File: src/rtl/mmio_uart_tx_if.sv
// MEM-stage data bus as seen by a memory-mapped responder.
// The master side is the CPU. The slave side decodes its own window and answers loads.
interface mmio_uart_tx_if;
    logic [31:0] Address;
    logic [31:0] WriteData;
    logic        MemWrite;
    logic        MemRead;
    logic        Hit;
    logic [31:0] ReadData;

    modport master (
        output Address, WriteData, MemWrite, MemRead,
        input  Hit, ReadData
    );

    modport slave (
        input  Address, WriteData, MemWrite, MemRead,
        output Hit, ReadData
    );
endinterface

File: src/rtl/mmio_uart_tx.sv
// Memory-mapped 8N1 UART transmitter.
// Stores to TXDATA queue bytes in a small FIFO, and a serializer drains the FIFO onto Tx.
// Loads from STATUS report the FIFO state, the serializer state and a sticky overflow flag.
module mmio_uart_tx #(
    parameter logic [31:0] BASE_ADDR    = 32'h1001_1000,
    parameter int          FIFO_DEPTH   = 4,
    parameter int          CLKS_PER_BIT = 16
) (
    input  logic               clk,
    input  logic               reset,
    mmio_uart_tx_if.slave      bus,
    output logic               Tx,
    output logic               IrqEmpty
);
    localparam int PW = $clog2(FIFO_DEPTH);
    localparam int CW = PW + 1;
    localparam int BW = $clog2(CLKS_PER_BIT);

    localparam logic [1:0] S_IDLE  = 2'd0;
    localparam logic [1:0] S_START = 2'd1;
    localparam logic [1:0] S_DATA  = 2'd2;
    localparam logic [1:0] S_STOP  = 2'd3;

    logic [7:0]    r_mem [FIFO_DEPTH];
    logic [PW-1:0] r_wptr, r_rptr;
    logic [CW-1:0] r_count;
    logic          r_ovf;
    logic [1:0]    r_state;
    logic [BW-1:0] r_baud;
    logic [2:0]    r_bitcnt;
    logic [7:0]    r_shreg;
    logic          r_tx;
    logic          r_irq;

    logic          w_hit, w_push_req, w_clr_ovf, w_push, w_pop, w_tick;
    logic          w_full, w_empty, w_busy;
    logic [1:0]    w_state_nxt;
    logic [CW-1:0] w_count_nxt;
    logic [31:0]   w_status;
    logic          w_unused;

    // Address decode: an 8-byte window, where bit 2 selects the register and bits 1:0 are don't-care.
    assign w_hit      = (bus.Address[31:3] == BASE_ADDR[31:3]);
    assign w_push_req = w_hit && bus.MemWrite && !bus.Address[2];
    assign w_clr_ovf  = w_hit && bus.MemWrite &&  bus.Address[2];

    assign w_full  = (r_count == CW'(FIFO_DEPTH));
    assign w_empty = (r_count == '0);
    assign w_busy  = (r_state != S_IDLE);
    assign w_tick  = (r_baud == BW'(CLKS_PER_BIT - 1));

    // A full FIFO still accepts a byte when the serializer pops on the same edge.
    assign w_push = w_push_req && (!w_full || w_pop);

    assign w_status = {16'b0, 8'(r_count), 4'b0, r_ovf, w_full, w_empty, w_busy};

    assign bus.Hit      = w_hit;
    assign bus.ReadData = (w_hit && bus.MemRead && bus.Address[2]) ? w_status : 32'b0;
    assign Tx           = r_tx;
    assign IrqEmpty     = r_irq;

    assign w_unused = &{1'b0, bus.Address[1:0], bus.WriteData[31:8]};

    // Serializer next state and pop decision.
    // STOP chains straight into START when more data is waiting.
    always_comb begin
        w_state_nxt = r_state;
        w_pop       = 1'b0;
        case (r_state)
            S_IDLE: begin
                if (!w_empty) begin
                    w_pop       = 1'b1;
                    w_state_nxt = S_START;
                end
            end
            S_START: begin
                if (w_tick) w_state_nxt = S_DATA;
            end
            S_DATA: begin
                if (w_tick && (r_bitcnt == 3'd7)) w_state_nxt = S_STOP;
            end
            S_STOP: begin
                if (w_tick) begin
                    if (!w_empty) begin
                        w_pop       = 1'b1;
                        w_state_nxt = S_START;
                    end else begin
                        w_state_nxt = S_IDLE;
                    end
                end
            end
            default: w_state_nxt = S_IDLE;
        endcase
    end

    // Occupancy after this edge. A simultaneous push and pop cancel out.
    always_comb begin
        w_count_nxt = r_count;
        case ({w_push, w_pop})
            2'b10:   w_count_nxt = r_count + CW'(1);
            2'b01:   w_count_nxt = r_count - CW'(1);
            default: w_count_nxt = r_count;
        endcase
    end

    // FIFO storage, left unreset because reset discards contents through the pointers.
    always_ff @(posedge clk) begin
        if (w_push) r_mem[r_wptr] <= bus.WriteData[7:0];
    end

    // FIFO pointers, occupancy and sticky overflow. Pointers wrap naturally at a power-of-two depth.
    always_ff @(posedge clk or posedge reset) begin
        if (reset) begin
            r_wptr  <= '0;
            r_rptr  <= '0;
            r_count <= '0;
            r_ovf   <= 1'b0;
        end else begin
            if (w_push) r_wptr <= r_wptr + PW'(1);
            if (w_pop)  r_rptr <= r_rptr + PW'(1);
            r_count <= w_count_nxt;
            if (w_push_req && !w_push) r_ovf <= 1'b1;
            else if (w_clr_ovf)        r_ovf <= 1'b0;
        end
    end

    // Serializer state, baud divider, bit index and shift register.
    always_ff @(posedge clk or posedge reset) begin
        if (reset) begin
            r_state  <= S_IDLE;
            r_baud   <= '0;
            r_bitcnt <= 3'd0;
            r_shreg  <= 8'd0;
        end else begin
            r_state <= w_state_nxt;
            if (r_state == S_IDLE) r_baud <= '0;
            else                   r_baud <= w_tick ? '0 : r_baud + BW'(1);
            if (w_tick && (r_state == S_START))     r_bitcnt <= 3'd0;
            else if (w_tick && (r_state == S_DATA)) r_bitcnt <= r_bitcnt + 3'd1;
            if (w_pop) r_shreg <= r_mem[r_rptr];
        end
    end

    // Registered line driver: Tx follows the current state one cycle later, LSB first in DATA.
    always_ff @(posedge clk or posedge reset) begin
        if (reset) begin
            r_tx <= 1'b1;
        end else begin
            case (r_state)
                S_START: r_tx <= 1'b0;
                S_DATA:  r_tx <= r_shreg[r_bitcnt];
                default: r_tx <= 1'b1;
            endcase
        end
    end

    // Empty interrupt, taken from the state that will hold after this edge.
    always_ff @(posedge clk or posedge reset) begin
        if (reset) r_irq <= 1'b1;
        else       r_irq <= (w_count_nxt == '0) && (w_state_nxt == S_IDLE);
    end
endmodule

File: src/flat_wrapper.sv
// flat-port wrapper written by rule: the top's interface ports become plain ports
module mmio_uart_tx_flat 
#(
    parameter logic [31:0] BASE_ADDR    = 32'h1001_1000,
    parameter int          FIFO_DEPTH   = 4,
    parameter int          CLKS_PER_BIT = 16
)
  (clk, reset, Tx, IrqEmpty, bus_Address, bus_WriteData, bus_MemWrite, bus_MemRead, bus_Hit, bus_ReadData);
  mmio_uart_tx_if bus_i ();
  input  logic clk;
  input  logic reset;
  output logic Tx;
  output logic IrqEmpty;
  input wire logic [$bits(bus_i.Address)-1:0] bus_Address;
  input wire logic [$bits(bus_i.WriteData)-1:0] bus_WriteData;
  input wire logic [$bits(bus_i.MemWrite)-1:0] bus_MemWrite;
  input wire logic [$bits(bus_i.MemRead)-1:0] bus_MemRead;
  output wire logic [$bits(bus_i.Hit)-1:0] bus_Hit;
  output wire logic [$bits(bus_i.ReadData)-1:0] bus_ReadData;
  assign bus_i.Address = bus_Address;
  assign bus_i.WriteData = bus_WriteData;
  assign bus_i.MemWrite = bus_MemWrite;
  assign bus_i.MemRead = bus_MemRead;
  assign bus_Hit = bus_i.Hit;
  assign bus_ReadData = bus_i.ReadData;
  mmio_uart_tx #(.BASE_ADDR(BASE_ADDR), .FIFO_DEPTH(FIFO_DEPTH), .CLKS_PER_BIT(CLKS_PER_BIT)) u_core (.clk(clk), .reset(reset), .bus(bus_i), .Tx(Tx), .IrqEmpty(IrqEmpty));
endmodule
File: config.mk
export PLATFORM = asap7
export DESIGN_NAME = mmio_uart_tx_flat
export DESIGN_NICKNAME = d
export VERILOG_FILES = /design/src/rtl/mmio_uart_tx_if.sv /design/src/rtl/mmio_uart_tx.sv /design/src/flat_wrapper.sv
export SDC_FILE = /design/constraint.sdc
export NUM_CORES = 1
export LEC_CHECK = 0
export ABC_AREA = 1
export BUFFER_PORTS_ARGS = -buffer_cell BUFx2_ASAP7_75t_R
export CAP_MARGIN = 30
export CORE_UTILIZATION = 55
export CORNER = WC
export CTS_CLUSTER_DIAMETER = 15
export DETAILED_ROUTE_END_ITERATION = 6
export GPL_TIMING_DRIVEN = 0
export PLACE_DENSITY = 0.83
export SYNTH_ARGS = -nofsm -noshare
export SYNTH_HDL_FRONTEND = slang
export SYNTH_SLANG_ARGS = --single-unit
File: constraint.sdc
# times in ps, capacitances in fF
create_clock -name clk -period 630 [get_ports clk]
set_clock_uncertainty 15 [all_clocks]
set_input_delay 94.5 -clock clk [delete_from_list [all_inputs] [get_ports clk]]
set_output_delay 94.5 -clock clk [all_outputs]
set_load 3 [all_outputs]
# ---- Word level (Yosys, flattened, before mapping)
# Memories as Yosys holds them, arrays and structs flattened. A register that Yosys moved wholly into a read port is not among the register bits.
# Index checks and enable logic that the tools add are counted.
dict set report word_totals {
  regBits 19
  ramBits 32
  in_bits 68
  out_inout_bits 35
  wordCells 70
  memories 1
}
# memory depth width rd rd_clocked_by_memory_dff wr line
set memory_table {}
lappend memory_table {u_core.r_mem 4 8 1 1 1 mmio_uart_tx.sv:24} ;# logic [7:0] r_mem [FIFO_DEPTH];
dict set report op_classes {
  addsub 6
  order_cmp 1
  eq_ne 9
  n_mux 22
  reduce_logical 22
}
# operator n
set ops {}
lappend ops {{29-bit by 26-bit equality test with 1-bit output (second input constant)} 1}
lappend ops {{1-bit logical AND} 11}
lappend ops {{11-bit two-way mux} 1}
lappend ops {{1-bit two-way mux} 8}
lappend ops {{2-bit two-way mux} 4}
lappend ops {{4-bit two-way mux} 2}
lappend ops {{2-bit one-hot mux with 4 select lines} 1}
lappend ops {{3-bit by 1-bit adder with 3-bit output (second input constant)} 2}
lappend ops {{2-bit equality test (second input constant)} 3}
lappend ops {{3-bit equality test (second input constant)} 2}
lappend ops {{3-bit zero test} 2}
lappend ops {{3-bit two-way mux} 2}
lappend ops {{3-bit one-hot mux with 2 select lines} 1}
lappend ops {{2-bit nonzero test} 3}
lappend ops {{2-bit by 1-bit adder with 2-bit output (second input constant)} 2}
lappend ops {{4-bit by 1-bit adder with 4-bit output (second input constant)} 1}
lappend ops {{2-bit by 1-bit equality test with 1-bit output (second input constant)} 2}
lappend ops {{4-bit equality test (second input constant)} 1}
lappend ops {{2-bit zero test} 2}
lappend ops {{3-bit by 4-bit less-than comparator with 1-bit output (second input constant)} 1}
lappend ops {{1-bit one-hot mux with 2 select lines} 2}
lappend ops {{1-bit binary-select mux with 3-bit select} 1}
lappend ops {{1-bit zero test} 3}
lappend ops {{3-bit by 1-bit subtractor with 3-bit output (second input constant)} 1}
lappend ops {{1-bit logical OR} 1}

# ---- Longest topological paths before layout
# Gate-level depths: netlist of run 1.
dict set report depth {
  word_depth 10
  mapped_depth 13
  mapped_depth_nobuf 13
}

# ---- Least setup slack after synthesis of run 1
# Ideal clock, no wire load.
dict set report synth_path {
  path_kind {flip-flop to flip-flop}
  from {reg u_core.r_state[0]}
  to {reg u_core.r_count[2]}
  setup_time_ps 34.3
  arrival_ps 450.3
  t_required_ps 580.7
  slack_ps 130.4
  path_stages_with_launch 14
  path_buffers 0
  period_less_slack_ps 499.6
  path_cell_list {DFFASRHQNx1 > INVx3 > NAND2x2 > NAND2x2 > INVx2 > NAND2x1 > INVx2 > NAND2x2 > INVx5 > OAI21x1 > INVx3 > NAND2x1 > OAI21x1 > XOR2x2}
}
dict set report synth_via {
  elab_chain_len 6
  elab_cells_between_ends 8
  cone_classes {eq/ne (3); mux (2); reduce/logical (3)}
}
# element line
set synth_lines {}
lappend synth_lines {{from (decl)} mmio_uart_tx.sv:28} ;# logic [1:0] r_state;
lappend synth_lines {{from (signal assigned)} mmio_uart_tx.sv:135} ;# r_state <= w_state_nxt;
lappend synth_lines {{2-bit equality test / 2-bit zero test (equally long branches)} mmio_uart_tx.sv:69} ;# case (r_state)
lappend synth_lines {{1-bit one-hot mux with 2 select lines *} mmio_uart_tx.sv:69}
lappend synth_lines {{1-bit logical OR} mmio_uart_tx.sv:53} ;# assign w_push = w_push_req && (!w_full || w_pop);
lappend synth_lines {{1-bit logical AND} mmio_uart_tx.sv:53}
lappend synth_lines {{2-bit by 1-bit equality test with 1-bit output / 2-bit equality test (equally long branches)} mmio_uart_tx.sv:99} ;# case ({w_push, w_pop})
lappend synth_lines {{3-bit one-hot mux with 2 select lines *} mmio_uart_tx.sv:99}
lappend synth_lines {{via u_core.w_count_nxt[2]} mmio_uart_tx.sv:38} ;# logic [CW-1:0] w_count_nxt;
lappend synth_lines {{to (signal assigned)} mmio_uart_tx.sv:121} ;# r_count <= w_count_nxt;
lappend synth_lines {{to (decl)} mmio_uart_tx.sv:26} ;# logic [CW-1:0] r_count;
# The timed path passes the listed nets; every way through them passes the cells marked *.
# A chain may end at the register's enable or synchronous reset.

# ---- Worst setup path after layout of run 1
dict set report layout_path {
  from {reg u_core.r_state[1]}
  to {reg u_core.r_count[2]}
}
# The elaborated chain is that of the path after synthesis.

==> results.sh, run 1 <==
export IMPL_run_status="finished clean"
export IMPL_detail_route_wl_per_cell_um=1.45
export IMPL_grt_pass1_vias=3689
export IMPL_place_congestion=0.522
export IMPL_placement_rows=36
export IMPL_holdWs_ps=22.3
export IMPL_clk_pin_slew_ps=52
export IMPL_finalCritPeriodShare=0.847
export IMPL_fmax_mhz=1870
export IMPL_clkLatencyLatePin_ps=94
export IMPL_finalWorstPathRequiredPeriod_ps=534
export IMPL_finish_instance_area_um2=63.5
export IMPL_postCtsSetupBuffers=0
export IMPL_start_util=0.562
export IMPL_antenna_diode_count=0
export IMPL_routed_via_count=3809
export IMPL_synth_comb_area_leader="simple AND/OR/NAND/NOR gates"
export IMPL_die_area_um2=141
export IMPL_critPathCaptureType="flop"
export IMPL_post_synth_fa_ha_maj_area_fraction=0
export IMPL_fp_coreArea_um2=95.5
export IMPL_worstMarginPinSlew_ps=176
export IMPL_final_max_slew_violation_count=0
export IMPL_post_synth_and_or_nand_nor_area_fraction=0.255
export IMPL_mappedNetlistArea_um2=53.7
export IMPL_critPathSlowestCell="DFFASRHQNx1_ASAP7_75t_R"
export IMPL_fp_dieW_um=11.9
export IMPL_nNetsFinal=629
export IMPL_cp_max_fo=8
export IMPL_cts_inserted_buffers=9
export IMPL_drt_iter0_drc=57
export IMPL_final_antenna_net_count=0
export IMPL_maxCapViolations=0
export IMPL_cts_tree="done"
export IMPL_detailroute_wirelength_m3_um=461
export IMPL_hold_violations=0
export IMPL_fraction_of_synthesized_cell_area_in_xor_and_xnor_cells=0.0149
export IMPL_min_path_type="input port to asynchronous set/reset pin"
export IMPL_remaining_drc_errors=0
export IMPL_routed_wl_um=924
export IMPL_slowest_delay_ps=132
export IMPL_routedLengthm2_um=309
export IMPL_arrival_ps=587
export IMPL_power_ir_vdd_worst_v=0.000941
export IMPL_postSynthCellCount=448
export IMPL_detail_route_vias_per_cell=5.97
export IMPL_m4_wirelength_um=101
export IMPL_grt_pass1_wl_um=1530
export IMPL_post_cts_resize_count=0
export IMPL_required_ps=683
export IMPL_ys_ff_latch=59
export IMPL_post_synth_cell_area_avg_um2=0.120
export IMPL_drive_gt1_frac=0.269
export IMPL_synth_yosys_warnings=1
export IMPL_ioPinCount=103
export IMPL_p_leak_nw=791
export IMPL_startpoint_type="flop"
export IMPL_power_density_mw_per_mm2=2370
export IMPL_worstSetupPathType="flop to flop"
export IMPL_cp_cell_sequence="INVx2 -> NAND2x1 -> NAND2x2 -> INVx2 -> NAND2x1 -> INVx2 -> NAND2x2 -> INVx5 -> OAI21x1 -> INVx3 -> NAND2x1 -> OAI21x1 -> XOR2x2"
export IMPL_total_negative_slack_for_setup_checks_ps=0
export IMPL_mostFrequentLayoutCell="BUFx2_ASAP7_75t_R"
export IMPL_fp_dieH_um=11.9
export IMPL_grt_setup_unrepaired="false"
export IMPL_gr_usage_all_layers=0.0837
export IMPL_ys_types=35
export IMPL_worst_slew_margin_rel=0.449
export IMPL_sequential_fraction_of_the_synthesis_area=0.364
export IMPL_ctsRootBufferMaster="BUFx2_ASAP7_75t_R"
export IMPL_drt_pass1_iterations=4
export IMPL_finalSetupViolCount=0
export IMPL_flow_area_growth_from_synthesis_pct=18.2
export IMPL_detailed_place_hpwl_um=750
export IMPL_cts_sink_count=59
export IMPL_synth_compound_area_frac=0.235
export IMPL_grt_start_max_net_pins=15
export IMPL_total_congestion_overflow_after_global_routing=0
export IMPL_cts_path_max_buffers=2
export IMPL_layout_common_cells="BUFx2_ASAP7_75t_R (96), INVx1_ASAP7_75t_R (87), OAI21x1_ASAP7_75t_R (70)"
export IMPL_cts_max_level=3
export IMPL_buffer_ports_inserted=50
export IMPL_post_dp_cell_area_um2=61.8
[final cells by class]
| cell class | count | area (µm²) |
|---|---|---|
| Buffer | 35 | 2.55 |
| Clock buffer | 12 | 1.37 |
| Clock inverter | 4 | 0.262 |
| Fill cell | 526 | 32.0 |
| Inverter | 96 | 4.42 |
| Multi-Input combinational cell | 256 | 27.1 |
| Sequential cell | 59 | 19.6 |
| Tap cell | 72 | 2.10 |
| Tie cell | 52 | 2.27 |
| Timing Repair Buffer | 52 | 3.86 |
[stage by stage]
stage                     power [W]  instances  utilization  worst slack, ps
after floorplan           0.0000843        498            -              130
after global placement    0.0000891        620        0.645              100
after CTS                  0.000151        638        0.665             92.8
final                      0.000151        638        0.665             96.4
after global routing       0.000155        638        0.665             72.4
after detailed placement  0.0000894        621        0.647             97.6
[repair_timing]
item,CTS,global route
endpoints found under the hold margin,10,0
endpoints found under the setup margin,0,0
hold buffers,1,0
[final timing paths]
path                                            to  depth (start not counted)                from  slack, ps
worst max-delay path             u_core.r_count[2]                         13   u_core.r_state[1]         96
worst min register to register  u_core.r_mem[1][7]                          3  u_core.r_mem[1][7]         74
worst max register to register   u_core.r_count[2]                         13   u_core.r_state[1]         96
max in group asynchronous                u_core.Tx                          4               reset        460
worst min-delay path              u_core.r_wptr[1]                          3               reset         22
min in group clk                u_core.r_mem[2][1]                          3    bus_WriteData[1]         28
[cell families (layout without fill, tap and decap cells)]
family / count (synthesis) / count (layout)
buf+inv: 131 / 199
flops: 59 / 59
compound gates: 112 / 112
simple gates: 139 / 139
other cells: 2 / 52
xor+xnor: 5 / 5
[synthesized netlist by cell type, drive strengths merged]
| cell | n | area (µm²) |
|---|---|---|
| OR4 | 3 | 0.306 |
| AND3 | 9 | 0.904 |
| OR2 | 1 | 0.0875 |
| AND2 | 16 | 1.40 |
| AOI21 | 3 | 0.350 |
| AO22 | 2 | 0.262 |
| TIEHI | 1 | 0.0437 |
| NOR2 | 56 | 4.96 |
| NAND2 | 37 | 3.70 |
| NAND3 | 5 | 0.933 |
| NOR3 | 3 | 0.481 |
| OA211 | 1 | 0.117 |
| XNOR2 | 1 | 0.160 |
| OR3 | 2 | 0.175 |
| TIELO | 1 | 0.0437 |
| AO21 | 21 | 1.84 |
| AND5 | 1 | 0.117 |
| DFFHQN | 32 | 9.33 |
| AO32 | 2 | 0.233 |
| OA21 | 6 | 0.612 |
| XOR2 | 4 | 0.642 |
| AOI211 | 1 | 0.175 |
| BUF | 35 | 2.55 |
| INV | 96 | 4.40 |
| DFFASRHQN | 27 | 10.2 |
| AO221 | 6 | 0.875 |
| OAI21 | 70 | 8.16 |
| AND4 | 6 | 0.612 |
[per-layer routing]
layer,vias to the layer above,part of all wire,track usage
M6,0,0,0
M1,1559,-,-
M5,0,0.055,0.0270
M7,-,0,0
M3,221,0.50,0.178
M4,65,0.11,0.0254
M2,1964,0.33,0.177
[state kept, by name (all words and copies together), names as in the netlist]
register	cells
u_core.r_baud	4
u_core.Tx	1
u_core.r_mem	32
u_core.r_rptr	2
u_core.r_ovf	1
u_core.r_wptr	2
u_core.r_shreg	8
u_core.r_count	3
u_core.r_bitcnt	3
u_core.r_state	2
u_core.IrqEmpty	1
[critical path: cells and delay by family, from the launching register on]
| family | cells | cell delay [ps] |
|---|---|---|
| simple gates | 5 | 144 |
| xor+xnor | 1 | 50 |
| compound gates | 2 | 52 |
| buf+inv | 5 | 113 |
| flops | 1 | 132 |
[power breakdown]
group / switching, W / total, W / internal [W]
Clock: 0.0000322 / 0.0000640 / 0.0000318
Sequential: 0.000000000000856 / 0.0000707 / 0.0000706
Combinational: 0.00000960 / 0.0000161 / 0.00000585
Power figures use the tool's default switching activity.
==> inputs of run 2 (changes only) <==
Settings changed: ABC_AREA 1 to 0, CORE_UTILIZATION 55 to 48, PLACE_DENSITY 0.83 to 0.79.
Clock period 630 ps to 474 ps, I/O delays scaled along.
==> run 2 against run 1 <==
Compared with the run above: the run now ends with negative setup slack unresolved; power rose by 54%; register-to-register slack got worse by 120 ps; final cell count fell by 9.2%; final area rose by 0.48%; first-iteration DRC count rose by 33%; clock power rose by 80%; non-clock buffer count rose by 52; core utilization rose by 3.0 points; flip-flop and latch count did not move; sequential share of layout area fell by 0.15 points; hold slack got worse by 10 ps; critical endpoint is now bus_ReadData[10]; largest cell class unchanged; highest routed layer unchanged.
==> results.sh, run 2 <==
export IMPL_run_status="finished with violations"
export IMPL_failed_checks="negative setup slack"
export IMPL_detailroute_wirelength_m3_um=491
export IMPL_cts_path_max_buffers=2
export IMPL_ys_ff_latch=59
export IMPL_top_register="u_core.r_mem"
export IMPL_final_max_slew_violation_count=0
export IMPL_start_util=0.500
export IMPL_max_ffs_per_register=32
export IMPL_drt_iter0_drc=76
export IMPL_routed_wl_um=933
export IMPL_arrival_ps=432
export IMPL_p_leak_nw=957
export IMPL_r2r_start="u_core.r_baud[1]"
export IMPL_worstMarginPinSlew_ps=103
export IMPL_ctsRootBufferMaster="BUFx2_ASAP7_75t_R"
export IMPL_drive_gt1_frac=0.527
export IMPL_remaining_drc_errors=0
export IMPL_final_antenna_net_count=0
export IMPL_maxCapViolations=0
export IMPL_finalCritPeriodShare=1.09
export IMPL_register_area_um2=19.6
export IMPL_finalWorstPathRequiredPeriod_ps=518
export IMPL_grt_pass1_wl_um=1470
export IMPL_total_negative_slack_for_setup_checks_ps=-676
export IMPL_flow_area_growth_from_synthesis_pct=38.8
export IMPL_required_ps=388
export IMPL_detailed_place_hpwl_um=640
export IMPL_post_synth_cell_area_avg_um2=0.133
export IMPL_top_regs="u_core.r_mem (32), u_core.r_shreg (8), u_core.r_baud (4)"
export IMPL_worst_slew_margin_rel=0.678
export IMPL_min_path_type="input port to flop"
export IMPL_grt_start_max_net_pins=16
export IMPL_hold_violations=0
export IMPL_sequential_fraction_of_the_synthesis_area=0.426
export IMPL_fp_coreArea_um2=91.9
export IMPL_clk_pin_slew_ps=52
export IMPL_fmax_mhz=1930
export IMPL_die_area_um2=139
export IMPL_worstSetupPathType="input port to output port"
export IMPL_synth_largest_area_cell="DFFASRHQNx1_ASAP7_75t_R"
export IMPL_antenna_diode_count=0
export IMPL_ys_types=30
export IMPL_critical_path_origin="bus_Address[8]"
export IMPL_most_repeated_cell_in_the_gate_level_netlist_after_synthesis="NAND2x1_ASAP7_75t_R"
export IMPL_nNetsFinal=572
export IMPL_mappedNetlistArea_um2=46.0
export IMPL_fp_dieH_um=11.8
export IMPL_report_power_total_w=0.000232
export IMPL_post_dp_cell_area_um2=55.1
export IMPL_cp_max_fo=4
export IMPL_postSynthCellCount=346
export IMPL_power_density_mw_per_mm2=3640
export IMPL_mostFrequentLayoutCell="BUFx2_ASAP7_75t_R"
export IMPL_detail_route_vias_per_cell=6.02
export IMPL_power_ir_vdd_worst_v=0.00147
export IMPL_placement_rows=35
export IMPL_synth_async_reset_ratio=0.458
export IMPL_layout_common_cells="BUFx2_ASAP7_75t_R (109), OA21x2_ASAP7_75t_R (44), INVx1_ASAP7_75t_R (34)"
export IMPL_synth_top_cell_area_share=0.223
export IMPL_cts_max_level=3
export IMPL_hold_path_startpoint="bus_MemWrite"
export IMPL_ff2ff_path_depth=8
export IMPL_detail_route_wl_per_cell_um=1.61
export IMPL_yosys_top_cells_area="DFFASRHQNx1_ASAP7_75t_R (22%), DFFHQNx1_ASAP7_75t_R (20%), NAND2x1_ASAP7_75t_R (10%)"
export IMPL_critPathCaptureType="output port"
export IMPL_ranking_of_synthesized_cells_by_instance_count="NAND2x1_ASAP7_75t_R (53), OA21x2_ASAP7_75t_R (44), INVx1_ASAP7_75t_R (37), BUFx2_ASAP7_75t_R (34), DFFHQNx1_ASAP7_75t_R (32)"
export IMPL_final_critical_path_setup_slack_ps=-44.4
export IMPL_fp_dieW_um=11.8
export IMPL_cts_tree="done"
export IMPL_place_congestion=0.515
export IMPL_multiInputGateArea_um2=22.8
export IMPL_m4_wirelength_um=79
export IMPL_ioPinCount=103
export IMPL_total_congestion_overflow_after_global_routing=0
export IMPL_finalSetupViolCount=32
export IMPL_ys_flop_type="DFFHQNx1_ASAP7_75t_R"
export IMPL_routed_via_count=3483
export IMPL_num_fill_cells=463
export IMPL_startpoint_type="input port"
export IMPL_clkLatencyLatePin_ps=95
export IMPL_critPathSlowestCell="OR4x1_ASAP7_75t_R"
export IMPL_min_path_cells=3
export IMPL_drt_pass1_iterations=3
export IMPL_synth_yosys_warnings=1
export IMPL_buffer_ports_inserted=51
export IMPL_place_worst_setup_slack_ps=-82.2
export IMPL_cts_inserted_buffers=9
export IMPL_grt_setup_unrepaired="true"
export IMPL_gr_usage_all_layers=0.0813
export IMPL_routedLengthm2_um=295
export IMPL_cts_sink_count=59
export IMPL_grt_pass1_vias=3440
export IMPL_finish_instance_area_um2=63.8
export IMPL_slowest_delay_ps=69
export IMPL_cp_cell_sequence="BUFx3 -> OR4x1 -> OR5x1 -> OR4x1 -> BUFx6f -> OR3x2 -> NOR2x1 -> BUFx3"
-- run 2: layer usage --
layer / up-vias / share of wire / track usage
M4: 70 / 0.085 / 0.0238
M1: 1396 / - / -
M3: 186 / 0.53 / 0.176
M2: 1831 / 0.32 / 0.159
M5: 0 / 0.072 / 0.0370
M7: - / 0 / 0
M6: 0 / 0 / 0
-- run 2: what timing repair did --
action | CTS | global route
gates resized for setup | 36 | 28
hold buffers | 10 | 0
hold endpoints to repair | 46 | 0
setup buffers | 24 | 10
pin swaps | 8 | 4
gates cloned | 2 | 1
setup endpoints to repair | 52 | 49
-- run 2: critical path: cells and delay by family --
kind	cells	cell delay (ps)
AND/OR/NAND/NOR	5	269
buffers and inverters	3	91
-- run 2: final cells by class --
cell class,count,area share
flip-flops and latches,59,0.307
repair buffers,98,0.140
clock inverters,3,0.00343
plain buffers,41,0.0653
inverters,37,0.0265
well taps,70,0.0320
multi-input cells,206,0.358
tie cells,52,0.0356
clock buffers,13,0.0327
-- run 2: path summary, 6_finish.rpt --
path                                       to  slack, ps
max                          bus_ReadData[10]        -44
min                              u_core.r_ovf         12
max reg2reg                u_core.r_mem[1][5]        -24
min reg2reg                u_core.r_mem[2][1]         82
max in group asynchronous           u_core.Tx        303
min in group asynchronous   u_core.r_shreg[4]         25
-- run 2: power by group --
group	switching (W)	internal, W	total [W]
Combinational	0.00000882	0.00000778	0.0000173
Clock	0.0000458	0.0000695	0.000115
Sequential	0.000000000000891	0.0000992	0.0000994
-- run 2: stage by stage --
step                cells   util  hold slack, ps
floorplan             396      -            73.2
global placement      517  0.599            82.3
detailed placement    518  0.600            82.1
CTS                   570  0.672            10.9
global route          579  0.695            8.91
finish                579  0.695            12.3
-- run 2: cell families after synthesis --
family                    after synthesis  share of synthesized area
AOI/OAI and AO/OA                      83                      0.201
xor gates and xnor gates                8                     0.0279
buffers and inverters                  79                      0.116
DFF                                    59                      0.426
other                                   2                    0.00190
and+or+nand+nor                       115                      0.228
==> inputs of run 3 (changes only) <==
Settings changed: CORE_UTILIZATION 48 to 49, CTS_BUF_LIST set to BUFx4_ASAP7_75t_R BUFx8_ASAP7_75t_R, PLACE_DENSITY 0.79 to 0.8.
==> run 3 against run 2 <==
Compared with the run above: the run still ends with negative setup slack unresolved; critical path depth unchanged; via count decreased by 3.2%; count of clock-buffer cells in the layout decreased by 3; fmax increased by 0.43%; final area decreased by 3.2%; flip-flop and latch count unchanged; register-to-register slack improved by 2 ps; sequential share of layout area increased by 1.0 points; combinational power decreased by 3%; global-route usage decreased by 0.061 points; die area decreased by 1.7%.
==> results.sh, run 3 (same netlist as run 2, synthesis figures left out) <==
export IMPL_run_status="finished with violations"
export IMPL_failed_checks="negative setup slack"
export IMPL_holdWs_ps=8.06
export IMPL_hold_violations=0
export IMPL_antenna_diode_count=0
export IMPL_arrival_ps=430
export IMPL_grt_setup_unrepaired="true"
export IMPL_grt_pass1_vias=3310
export IMPL_buffer_ports_inserted=51
export IMPL_m4_wirelength_um=68
export IMPL_final_antenna_net_count=0
export IMPL_remaining_drc_errors=0
export IMPL_placement_rows=35
export IMPL_mostFrequentLayoutCell="BUFx2_ASAP7_75t_R"
export IMPL_power_ir_vdd_worst_v=0.00106
export IMPL_rrSetupSlack_ps=-22
export IMPL_fmax_mhz=1940
export IMPL_fp_dieH_um=11.7
export IMPL_p_leak_nw=913
export IMPL_place_worst_setup_slack_ps=-81.0
export IMPL_start_util=0.506
export IMPL_worst_slew_margin_rel=0.688
export IMPL_detail_route_vias_per_cell=5.99
export IMPL_flow_area_growth_from_synthesis_pct=34.4
export IMPL_finalSetupViolCount=33
export IMPL_dp_cells=518
export IMPL_required_ps=388
export IMPL_drt_iter0_drc=86
export IMPL_detail_route_wl_per_cell_um=1.67
export IMPL_final_critical_path_setup_slack_ps=-42.2
export IMPL_maxCapViolations=0
export IMPL_ioPinCount=103
export IMPL_layout_common_cells="BUFx2_ASAP7_75t_R (78), OA21x2_ASAP7_75t_R (44), INVx1_ASAP7_75t_R (37)"
export IMPL_routed_wl_um=938
export IMPL_gr_usage_all_layers=0.0807
export IMPL_critPathCaptureType="output port"
export IMPL_cts_max_level=3
export IMPL_startpoint_type="input port"
export IMPL_grt_pass1_wl_um=1420
export IMPL_finalWorstPathRequiredPeriod_ps=516
export IMPL_top_regs="u_core.r_mem (32), u_core.r_shreg (8), u_core.r_baud (4)"
export IMPL_worstMarginPinSlew_ps=99.9
export IMPL_detailroute_wirelength_m3_um=496
export IMPL_ctsRootBufferMaster="BUFx4_ASAP7_75t_R"
export IMPL_fp_dieW_um=11.7
export IMPL_fp_coreArea_um2=90.8
export IMPL_cts_tree="done"
export IMPL_final_max_slew_violation_count=0
export IMPL_grt_start_max_net_pins=15
export IMPL_power_density_mw_per_mm2=3090
export IMPL_finalCritPeriodShare=1.09
export IMPL_total_negative_slack_for_setup_checks_ps=-735
export IMPL_cts_sink_count=59
export IMPL_top_register="u_core.r_mem"
export IMPL_cts_path_max_buffers=2
export IMPL_place_congestion=0.518
export IMPL_routedLengthm2_um=307
export IMPL_clkLatencyLatePin_ps=89
export IMPL_nNetsFinal=557
export IMPL_clk_pin_slew_ps=31
export IMPL_detailed_place_hpwl_um=645
export IMPL_cp_max_fo=4
export IMPL_routed_via_count=3373
export IMPL_min_path_type="input port to flop"
export IMPL_finish_cell_count_without_fillers=563
export IMPL_cts_inserted_buffers=9
export IMPL_total_congestion_overflow_after_global_routing=0
export IMPL_die_area_um2=137
export IMPL_drive_gt1_frac=0.503
export IMPL_max_ffs_per_register=32
export IMPL_drt_pass1_iterations=4
export IMPL_worstSetupPathType="input port to output port"
[run 3: final timing paths]
path | to | startpoint | depth (start not counted)
max | bus_ReadData[9] | bus_Address[26] | 8
min | u_core.r_mem[1][7] | bus_WriteData[7] | 2
max reg2reg | u_core.r_mem[0][5] | u_core.r_state[0] | 9
min reg2reg | u_core.r_mem[3][7] | u_core.r_mem[3][7] | 2
max in group asynchronous | u_core.r_shreg[0] | reset | 4
min in group asynchronous | u_core.r_wptr[1] | reset | 3
[run 3: worst max-delay path, cell delays in order]
cell and delay [ps]:
BUFx6f_ASAP7_75t_R 19, OR4x1_ASAP7_75t_R 59, OR5x1_ASAP7_75t_R 63, OR4x1_ASAP7_75t_R 66, BUFx6f_ASAP7_75t_R 35, OR3x2_ASAP7_75t_R 64, NOR2x1_ASAP7_75t_R 19, BUFx3_ASAP7_75t_R 34
[run 3: through the flow]
step / utilization / instance area [µm²] / total power, W
after global routing: 0.680 / 61.8 / 0.000197
after detailed placement: 0.607 / 55.1 / 0.000118
after floorplan: - / 49.2 / 0.000113
final: 0.680 / 61.8 / 0.000191
after CTS: 0.652 / 59.2 / 0.000190
after global placement: 0.605 / 55.0 / 0.000118
[run 3: timing repair]
item / 4_1_cts / 5_1_grt
hold buffers: 1 / 0
endpoints found under the setup margin: 52 / 44
endpoints found under the hold margin: 13 / 0
pin swaps: 9 / 12
cloned: 2 / 2
gates resized for setup: 28 / 43
setup buffers: 17 / 8
[run 3: area by class of cell]
type | count | area, µm²
Clock inverter | 5 | 0.277
Sequential cell | 59 | 19.6
Timing Repair Buffer | 82 | 7.93
Fill cell | 462 | 29.0
Buffer | 42 | 4.34
Multi-Input combinational cell | 206 | 22.6
Inverter | 37 | 1.65
Tap cell | 70 | 2.04
Tie cell | 52 | 2.27
Clock buffer | 10 | 1.09
[run 3: metal layers]
| metal | vias up | track usage | part of all wire |
|---|---|---|---|
| M2 | 1742 | 0.160 | 0.33 |
| M1 | 1365 | - | - |
| M5 | 0 | 0.0328 | 0.070 |
| M4 | 70 | 0.0269 | 0.072 |
| M3 | 196 | 0.173 | 0.53 |
| M7 | - | 0 | 0 |
| M6 | 0 | 0 | 0 |
[run 3: where the power goes]
part           internal (W)       switching, W   total, W
clock             0.0000343          0.0000401  0.0000744
combinational    0.00000737         0.00000867  0.0000168
sequential        0.0000999  0.000000000000996   0.000100
